==> config.mk <==
export PLATFORM = ihp-sg13g2
export DESIGN_NAME = logic_op_pipe_flat
export DESIGN_NICKNAME = d
export VERILOG_FILES = /design/src/rtl/logic_op_pipe_if.sv /design/src/rtl/logic_op_pipe.sv /design/src/flat_wrapper.sv
export SDC_FILE = /design/constraint.sdc
export NUM_CORES = 1
export LEC_CHECK = 0
export CAP_MARGIN = 20
export CORE_ASPECT_RATIO = 1.75
export CORE_MARGIN = 20
export CORE_UTILIZATION = 45
export CTS_CLUSTER_SIZE = 8
export DETAILED_ROUTE_END_ITERATION = 8
export DONT_BUFFER_PORTS = 1
export PLACE_DENSITY = 0.65
export SKIP_LAST_GASP = 1
export SLEW_MARGIN = 10
export SYNTH_ARGS = -nofsm -noshare
export SYNTH_HDL_FRONTEND = slang
export SYNTH_SLANG_ARGS = --single-unit
==> constraint.sdc <==
create_clock -name clk -period 2.2 [get_ports clk]
set_input_delay 0.11 -clock clk [delete_from_list [all_inputs] [get_ports clk]]
set_output_delay 0.11 -clock clk [all_outputs]
set_load 0.01 [all_outputs]
==> src/rtl/logic_op_pipe_if.sv <==
// Operand/result handshake bundle for logic_op_pipe.
// The block drives the slave side; the environment drives the master side.
interface logic_op_pipe_if #(
    parameter int unsigned WIDTH = 8,
    parameter int unsigned CNT_W = 16
) ();
    logic             start;
    logic             in_ready;
    logic [WIDTH-1:0] in1;
    logic [WIDTH-1:0] in2;
    logic [2:0]       op_sel;
    logic             acc_mode;
    logic             acc_last;
    logic [WIDTH-1:0] out;
    logic             out_valid;
    logic             out_ready;
    logic             finish;
    logic             busy;
    logic [CNT_W-1:0] done_cnt;

    modport master (
        output start, in1, in2, op_sel, acc_mode, acc_last, out_ready,
        input  in_ready, out, out_valid, finish, busy, done_cnt
    );

    modport slave (
        input  start, in1, in2, op_sel, acc_mode, acc_last, out_ready,
        output in_ready, out, out_valid, finish, busy, done_cnt
    );
endinterface

==> src/rtl/logic_op_pipe.sv <==
// Bitwise-logic pipeline: single-beat ops with one-cycle latency, or multi-beat
// accumulation bursts folding in2 into an accumulator with the opening op.
module logic_op_pipe #(
    parameter int unsigned WIDTH = 8,
    parameter int unsigned CNT_W = 16
) (
    input  logic           clk,
    input  logic           rst_n,
    logic_op_pipe_if.slave bus
);

    typedef enum logic {
        IDLE = 1'b0,
        ACC  = 1'b1
    } state_e;

    state_e           state_q, state_d;
    logic [WIDTH-1:0] acc_q, acc_d;
    logic [2:0]       op_q, op_d;
    logic [WIDTH-1:0] out_q, out_d;
    logic             out_valid_q, out_valid_d;
    logic             finish_q, finish_d;
    logic             busy_q, busy_d;
    logic [CNT_W-1:0] done_cnt_q, done_cnt_d;

    logic             in_ready_c;
    logic             xfer_c;
    logic             consume_c;
    logic             load_res_c;
    logic [WIDTH-1:0] res_c;

    function automatic logic [WIDTH-1:0] op_f(
        input logic [2:0]       op,
        input logic [WIDTH-1:0] a,
        input logic [WIDTH-1:0] b
    );
        case (op)
            3'd0:    op_f = a & b;
            3'd1:    op_f = a | b;
            3'd2:    op_f = ~(a ^ b);
            3'd3:    op_f = a ^ b;
            3'd4:    op_f = ~(a & b);
            3'd5:    op_f = ~(a | b);
            3'd6:    op_f = a & ~b;
            default: op_f = a;
        endcase
    endfunction

    // A stalled result blocks new beats so out can never be overwritten unseen.
    assign in_ready_c = !out_valid_q || bus.out_ready;

    always_comb begin
        state_d     = state_q;
        acc_d       = acc_q;
        op_d        = op_q;
        out_d       = out_q;
        out_valid_d = out_valid_q;
        done_cnt_d  = done_cnt_q;
        load_res_c  = 1'b0;
        res_c       = '0;
        xfer_c      = bus.start && in_ready_c;
        consume_c   = out_valid_q && bus.out_ready;
        finish_d    = consume_c;

        case (state_q)
            IDLE: begin
                if (xfer_c) begin
                    res_c = op_f(bus.op_sel, bus.in1, bus.in2);
                    if (bus.acc_mode && !bus.acc_last) begin
                        acc_d   = res_c;
                        op_d    = bus.op_sel;
                        state_d = ACC;
                    end else begin
                        load_res_c = 1'b1;
                    end
                end
            end
            ACC: begin
                if (xfer_c) begin
                    res_c = op_f(op_q, acc_q, bus.in2);
                    if (bus.acc_last) begin
                        load_res_c = 1'b1;
                        state_d    = IDLE;
                    end else begin
                        acc_d = res_c;
                    end
                end
            end
            default: state_d = IDLE;
        endcase

        if (load_res_c) begin
            out_d       = res_c;
            out_valid_d = 1'b1;
            if (done_cnt_q != {CNT_W{1'b1}}) begin
                done_cnt_d = done_cnt_q + CNT_W'(1);
            end
        end else if (consume_c) begin
            out_valid_d = 1'b0;
        end

        busy_d = (state_d == ACC);
    end

    always_ff @(posedge clk) begin
        if (!rst_n) begin
            state_q     <= IDLE;
            acc_q       <= '0;
            op_q        <= '0;
            out_q       <= '0;
            out_valid_q <= 1'b0;
            finish_q    <= 1'b0;
            busy_q      <= 1'b0;
            done_cnt_q  <= '0;
        end else begin
            state_q     <= state_d;
            acc_q       <= acc_d;
            op_q        <= op_d;
            out_q       <= out_d;
            out_valid_q <= out_valid_d;
            finish_q    <= finish_d;
            busy_q      <= busy_d;
            done_cnt_q  <= done_cnt_d;
        end
    end

    assign bus.in_ready  = in_ready_c;
    assign bus.out       = out_q;
    assign bus.out_valid = out_valid_q;
    assign bus.finish    = finish_q;
    assign bus.busy      = busy_q;
    assign bus.done_cnt  = done_cnt_q;

endmodule

==> src/flat_wrapper.sv <==
// flat-port wrapper written by rule: the top's interface ports become plain ports
module logic_op_pipe_flat 
#(
    parameter int unsigned WIDTH = 8,
    parameter int unsigned CNT_W = 16
)
  (clk, rst_n, bus_start, bus_in1, bus_in2, bus_op_sel, bus_acc_mode, bus_acc_last, bus_out_ready, bus_in_ready, bus_out, bus_out_valid, bus_finish, bus_busy, bus_done_cnt);
  logic_op_pipe_if #(.WIDTH(WIDTH), .CNT_W(CNT_W)) bus_i ();
  input  logic clk;
  input  logic rst_n;
  input wire logic [$bits(bus_i.start)-1:0] bus_start;
  input wire logic [$bits(bus_i.in1)-1:0] bus_in1;
  input wire logic [$bits(bus_i.in2)-1:0] bus_in2;
  input wire logic [$bits(bus_i.op_sel)-1:0] bus_op_sel;
  input wire logic [$bits(bus_i.acc_mode)-1:0] bus_acc_mode;
  input wire logic [$bits(bus_i.acc_last)-1:0] bus_acc_last;
  input wire logic [$bits(bus_i.out_ready)-1:0] bus_out_ready;
  output wire logic [$bits(bus_i.in_ready)-1:0] bus_in_ready;
  output wire logic [$bits(bus_i.out)-1:0] bus_out;
  output wire logic [$bits(bus_i.out_valid)-1:0] bus_out_valid;
  output wire logic [$bits(bus_i.finish)-1:0] bus_finish;
  output wire logic [$bits(bus_i.busy)-1:0] bus_busy;
  output wire logic [$bits(bus_i.done_cnt)-1:0] bus_done_cnt;
  assign bus_i.start = bus_start;
  assign bus_i.in1 = bus_in1;
  assign bus_i.in2 = bus_in2;
  assign bus_i.op_sel = bus_op_sel;
  assign bus_i.acc_mode = bus_acc_mode;
  assign bus_i.acc_last = bus_acc_last;
  assign bus_i.out_ready = bus_out_ready;
  assign bus_in_ready = bus_i.in_ready;
  assign bus_out = bus_i.out;
  assign bus_out_valid = bus_i.out_valid;
  assign bus_finish = bus_i.finish;
  assign bus_busy = bus_i.busy;
  assign bus_done_cnt = bus_i.done_cnt;
  logic_op_pipe #(.WIDTH(WIDTH), .CNT_W(CNT_W)) u_core (.clk(clk), .rst_n(rst_n), .bus(bus_i));
endmodule
==> impl_metrics.toml, run 1 <==
[setup_path]
arrival_ns = 1.51
crit_fanout = 8
slowest_delay_ns = 0.29
crit_family = "simple AND/OR/NAND/NOR gates"
endpoint_kind = "flop"
crit_chain = "or2_1, a221oi_1, buf_1, and3_1, and4_1, nor3_1"
worstSetupPathType = "reg -> reg"
cp.required_ns = 2.25
crit_buf_inv = 1
cp_slowest_cell = "a221oi_1"
r2r_slack_ns = 0.73
cp-start-kind = "flop"

[die]
fp.coreArea_sq_mm = 0.0120
io_pins = 53
num_rows = 38
fp.dieH_um = 187
dieArea_sq_mm = 0.0232
dieWidth_um = 124
initial_core_util_pct = 46.3
nWellTaps = 0

[placement]
placed_cells = 419
portBuffers = 0
gp_congestion = 0.496
hpwl_mm = 8.71
dp_worst_setup_slack_ns = 0.719

[global_route]
grt-ovfl-total = 0
grt_max_degree = 28
antenna_found_initial = 0
first_global_vias = 2607
track_usage_pct = 6.58
grt_pass1_wl_mm = 17.1

[status]
status = "complete, no violations"

[synth]
yosysWarningCount = 1
ys_types = 29
syn-cell-area_sq_mm = 0.00555
synth_comb_area_leader = "simple AND/OR/NAND/NOR gates"
synthMuxAreaShare_pct = 1.63
synth_simple_gate_area_share_pct = 38.0
seq_area_frac_synth_pct = 33.5
synth_ff_type = "dfrbpq_1"
syn_inst = 409
synth-seq-cells = 38
avgSynthCellArea_sq_um = 13.6
synth-compound-area-share_pct = 15.2
synth_xor_xnor_area_share_pct = 3.14

[run]
drv_cap = 0

[finish]
drive_above_1_share_pct = 2.79
final_common_cell = "o21ai_1"
nets = 455
most-common-layout-cells = "o21ai_1, dfrbpq_1, tiehi"
stdcell_count = 430
antenna_cells = 0
syn2layout_area_growth_pct = 3.82

[routing]
wl_metal2_mm = 6.29
firstDrtPassIters = 4
vias = 2796
via_per_inst = 6.50
dr_wl_metal3_mm = 4.33
drcViolationCount = 0
metal4WireLength_um = 223
top_layer_used = "Metal4"
ant_nets = 0
drt_iter0_markers = 180
routedWlPerCell_um = 25.2
wl_mm = 10.8

[sta]
setup_ws_ns = 0.735
hold_slack_ns = 0.0259
finalHoldViolCount = 0
fin_tns_setup_ns = 0
finalSetupViolations = 0
period_minus_slack_ns = 1.47
maxSlewViolCount = 0
max_slew_margin_pct = 84.8
tightest_slew_ns = 0.382
post-route-period-util_pct = 66.6
drv_fanout = 0
rsz0062_at_grt = "no"
final.setup_skew_ns = 0.00361
clock.fmax_ghz = 0.682

[cts]
postCtsResizedCells = 0
cts_buffers = 9
cts_tree = "built"
clock_path_buffers = 2
clkTransAtPathRegs_ns = 0.03
ctsHtreeMaxLevel = 3
root_buffer = "buf_8"
ctsHoldBuffers = 0
post_cts.repair.setup_buffers = 0
cts.sinks = 38
clock_latency_ns = 0.17

[pwr]
power.density_mw_per_mm2 = 284
leakage_nw = 403
power_mw = 1.64
ir_drop_v = 0.00143

[min_path]
min_path_type = "in -> reg"
-- synthesized netlist by cell type (2+ instances only) --
master / n / area (sq um)
nor2_1: 30 / 218
xnor2_1: 6 / 87.1
or2_1: 6 / 54.4
dfrbpq_1: 38 / 1860
inv_1: 10 / 54.4
nand2_1: 6 / 43.5
nor2b_1: 37 / 336
nand3_1: 21 / 191
mux2_1: 5 / 90.7
a221oi_1: 12 / 174
nand3b_1: 16 / 203
buf_8: 2 / 47.2
nand4_1: 20 / 218
buf_1: 26 / 189
buf_2: 13 / 118
o21ai_1: 44 / 399
buf_4: 4 / 58.1
and4_1: 15 / 218
and2_1: 17 / 154
a21oi_1: 26 / 236
a22oi_1: 3 / 32.5
nand2b_1: 19 / 172
nor3_1: 5 / 45.4
and3_1: 14 / 178
xor2_1: 6 / 87.1
nor4_1: 5 / 54.4
-- power by group --
part | switching, mW | internal (mW) | total [mW]
sequential | 0.0257 | 0.972 | 0.998
combinational | 0.0868 | 0.0745 | 0.161
clock | 0.176 | 0.302 | 0.479
-- worst paths after layout --
kind,from,to,cells after the start
max,u_core.bus.busy,u_core.bus.done_cnt[6],6
min,rst_n,u_core.op_q[2],1
max reg2reg,u_core.bus.busy,u_core.bus.done_cnt[6],6
min reg2reg,u_core.bus.done_cnt[15],u_core.bus.done_cnt[15],2
-- layer usage --
metal | vias up | GRT usage [%]
Metal1 | 1477 | -
Metal2 | 1267 | 19.1
Metal3 | 52 | 8.70
Metal4 | 0 | 0
Metal5 | - | 0
-- flip-flops by register name, summed over array words and instances, names as in the netlist --
| name | cells |
|---|---|
| u_core.bus.out_valid | 1 |
| u_core.acc_q | 8 |
| u_core.bus.out | 8 |
| u_core.op_q | 3 |
| u_core.bus.done_cnt | 16 |
| u_core.bus.busy | 1 |
| u_core.bus.finish | 1 |
-- metrics by stage --
step | cell area [sq um] | util [%]
finish | 5770 | 48.1
global route | 5770 | 48.1
CTS | 5770 | 48.1
detailed placement | 5540 | 46.2
global placement | 5540 | 46.2
floorplan | 5820 | -
-- layout make-up --
cell class	instances	area, sq um
Clock inverter	2	10.9
Inverter	10	54.4
Clock buffer	9	212
Timing Repair Buffer	18	132
Fill cell	756	6230
Multi-Input combinational cell	315	3220
Tie cell	38	276
Sequential cell	38	1860
-- cells by family (layout without fill, tap and decap cells) --
group / count (synthesis) / after routing
and+or+nand+nor: 213 / 213
AOI/OAI and AO/OA: 85 / 85
buffers and inverters: 55 / 39
DFF: 38 / 38
xor gates and xnor gates: 12 / 12
muxes: 5 / 5
other: 1 / 38
Note: power is estimated with default switching activity, not from simulation.
==> run 2, diff against run 1 <==
- ABC_AREA: default -> 1
- PLACE_DENSITY: 0.65 -> 0.67
- clock period: 2.2 -> 1.3 ns (I/O delays scaled with it)
==> impl_metrics.toml, run 2 <==
[global_route]
metal2_usage_pct = 22.2
grt-ovfl-total = 0
grt_busiest_layer = "Metal2"
track_usage_pct = 7.31
antenna_found_initial = 0
grt_max_degree = 31
first_global_vias = 2576
grt_pass1_wl_mm = 16.6
grt_use_metal4_pct = 0.207
use_metal3_pct = 8.61

[pwr]
leakage_nw = 274
ir_drop_v = 0.00545
power.density_mw_per_mm2 = 454

[sta]
clock.fmax_ghz = 0.675
maxSlewViolCount = 0
hold_slack_ns = -0.0775
tightest_slew_ns = 0.435
period_minus_slack_ns = 1.48
post-route-period-util_pct = 114
max_slew_margin_pct = 82.7
rsz0062_at_grt = "yes"
drv_fanout = 0
finalSetupViolations = 16
setup_ws_ns = -0.181
finalHoldViolCount = 28
final.setup_skew_ns = 0.00589

[cts]
cts_buffers = 9
clkTransAtPathRegs_ns = 0.04
ctsHoldBuffers = 4
cts.sinks = 38
root_buffer = "buf_4"
clock_path_buffers = 2
clock_latency_ns = 0.23
ctsHtreeMaxLevel = 3
cts_tree = "built"

[synth]
yosysWarningCount = 1
synth-seq-cells = 38
synth_area_leaders = "dfrbpq_1, a21oi_1, o21ai_1"
syn-cell-area_sq_mm = 0.00467
synth.largest_area_cell = "dfrbpq_1"
synth_commonest_cells = "a21oi_1, o21ai_1, inv_1"
synth_top_cell_area_share_pct = 39.9
avgSynthCellArea_sq_um = 12.9
ys_types = 28
seq_area_frac_synth_pct = 39.9
synth_ff_type = "dfrbpq_1"
syn_inst = 362

[finish]
largest_reg_flops = 16
stdcell_count = 479
drive_above_1_share_pct = 11.5
most-common-layout-cells = "buf_1, o21ai_1, a21oi_1"
antenna_cells = 0
final_core_util_pct = 58.0
final_common_cell = "buf_1"
nets = 499
syn2layout_area_growth_pct = 22.7

[status]
status = "finished, violations left"
violations = "negative hold slack, negative setup slack"

[setup_path]
crit_chain = "nand2_2, nor3_2, nand4_1, nor3_2, nand3_1, nor3_2, nand3_1, buf_4, nand2_2, nand2_1, a21oi_1"
endpoint = "u_core.bus.done_cnt[11]"
critPathLaunch = "u_core.bus.done_cnt[1]"
cp_slowest_cell = "dfrbpq_2"
r2r_slack_ns = -0.18
endpoint_kind = "flop"
crit_family = "simple AND/OR/NAND/NOR gates"
cp-start-kind = "flop"
timing.rr.end = "u_core.bus.done_cnt[11]"
r2r_start = "u_core.bus.done_cnt[1]"
r2r_cells = 11
crit_buf_inv = 1
crit_fanout = 8
crit_top_cell = "nor3_2"
worstSetupPathType = "reg -> reg"
slowest_delay_ns = 0.19
arrival_ns = 1.58
path_depth = 11
cp.required_ns = 1.40

[placement]
portBuffers = 0
hpwl_mm = 8.37
gp_congestion = 0.510
placed_cells = 435

[die]
fp.dieH_um = 175
nWellTaps = 0
dieWidth_um = 117
initial_core_util_pct = 47.3
fp.coreArea_sq_mm = 0.00987
dieArea_sq_mm = 0.0204
num_rows = 34
io_pins = 53

[routing]
firstDrtPassIters = 4
vias = 2792
routedWlPerCell_um = 22.2
ant_nets = 0
via_per_inst = 5.83
drcViolationCount = 0
drt_iter0_markers = 160
wl_mm = 10.6

[run]
drv_cap = 0

[min_path]
min_path_type = "in -> reg"
run 2: power breakdown:
group / total [mW] / switching, mW / internal [mW]
logic: 0.323 / 0.196 / 0.126
registers: 1.69 / 0.0364 / 1.65
clock network: 0.587 / 0.286 / 0.302
total: 2.60 / 0.519 / 2.08
run 2: per-stage QoR:
step	cell area [sq um]	power (mW)	setup TNS [ns]	hold WS (ns)	setup slack (ns)
after detailed placement	5220	2.01	-1.52	0.162	-0.119
final	5720	2.60	-2.29	-0.0775	-0.181
after floorplan	4940	1.92	-2.33	0.161	-0.197
after global routing	5720	2.71	-3.92	-0.0805	-0.280
after global placement	5220	2.00	-0.530	0.161	-0.0602
after CTS	5580	2.60	-1.39	-0.0768	-0.114
run 2: timing repair:
item,CTS,global route
setup endpoints to repair,17,32
resized for setup,4,22
endpoints found under the hold margin,31,28
pin swaps,4,11
setup buffers,14,12
run 2: cells by family after synthesis:
kind of cell / Yosys count / synth area share (%)
xor+xnor: 7 / 2.18
other cells: 1 / 0.156
buf+inv: 56 / 7.54
simple gates: 149 / 27.6
flops: 38 / 39.9
compound gates: 111 / 22.7
run 2: how the worst min path moves through the flow:
stage	startpoint	end	slack, ns	depth (start not counted)
2_1_floorplan	bus_out_ready	u_core.bus.finish	0.16	1
3_3_place_gp	bus_out_ready	u_core.bus.finish	0.16	1
3_5_place_dp	bus_out_ready	u_core.bus.finish	0.16	1
4_1_cts	rst_n	u_core.op_q[2]	-0.08	2
5_1_grt	rst_n	u_core.op_q[2]	-0.08	2
6_report	rst_n	u_core.bus.done_cnt[3]	-0.08	2
run 2: worst reg2reg max path: stages (launching register included):
cell and delay (ns):
dfrbpq_2 0.19, nand2_2 0.06, nor3_2 0.09, nand4_1 0.15
nor3_2 0.13, nand3_1 0.14, nor3_2 0.11, nand3_1 0.13
buf_4 0.13, nand2_2 0.08, nand2_1 0.07, a21oi_1 0.08
run 2: layer usage:
layer / routed length [um] / part of all wire, % / up-vias
Metal1: - / - / 1462
Metal2: 6040 / 57 / 1217
Metal5: 0 / 0 / -
Metal3: 3670 / 35 / 113
Metal4: 904 / 8.5 / 0
run 2: final cells by class:
| class | count | area, sq um |
|---|---|---|
| multi-input cells | 267 | 2510 |
| clock inverters | 2 | 10.9 |
| fillers | 594 | 4150 |
| clock buffers | 14 | 167 |
| repair buffers | 75 | 637 |
| tie cells | 38 | 276 |
| inverters | 45 | 252 |
| flip-flops and latches | 38 | 1870 |
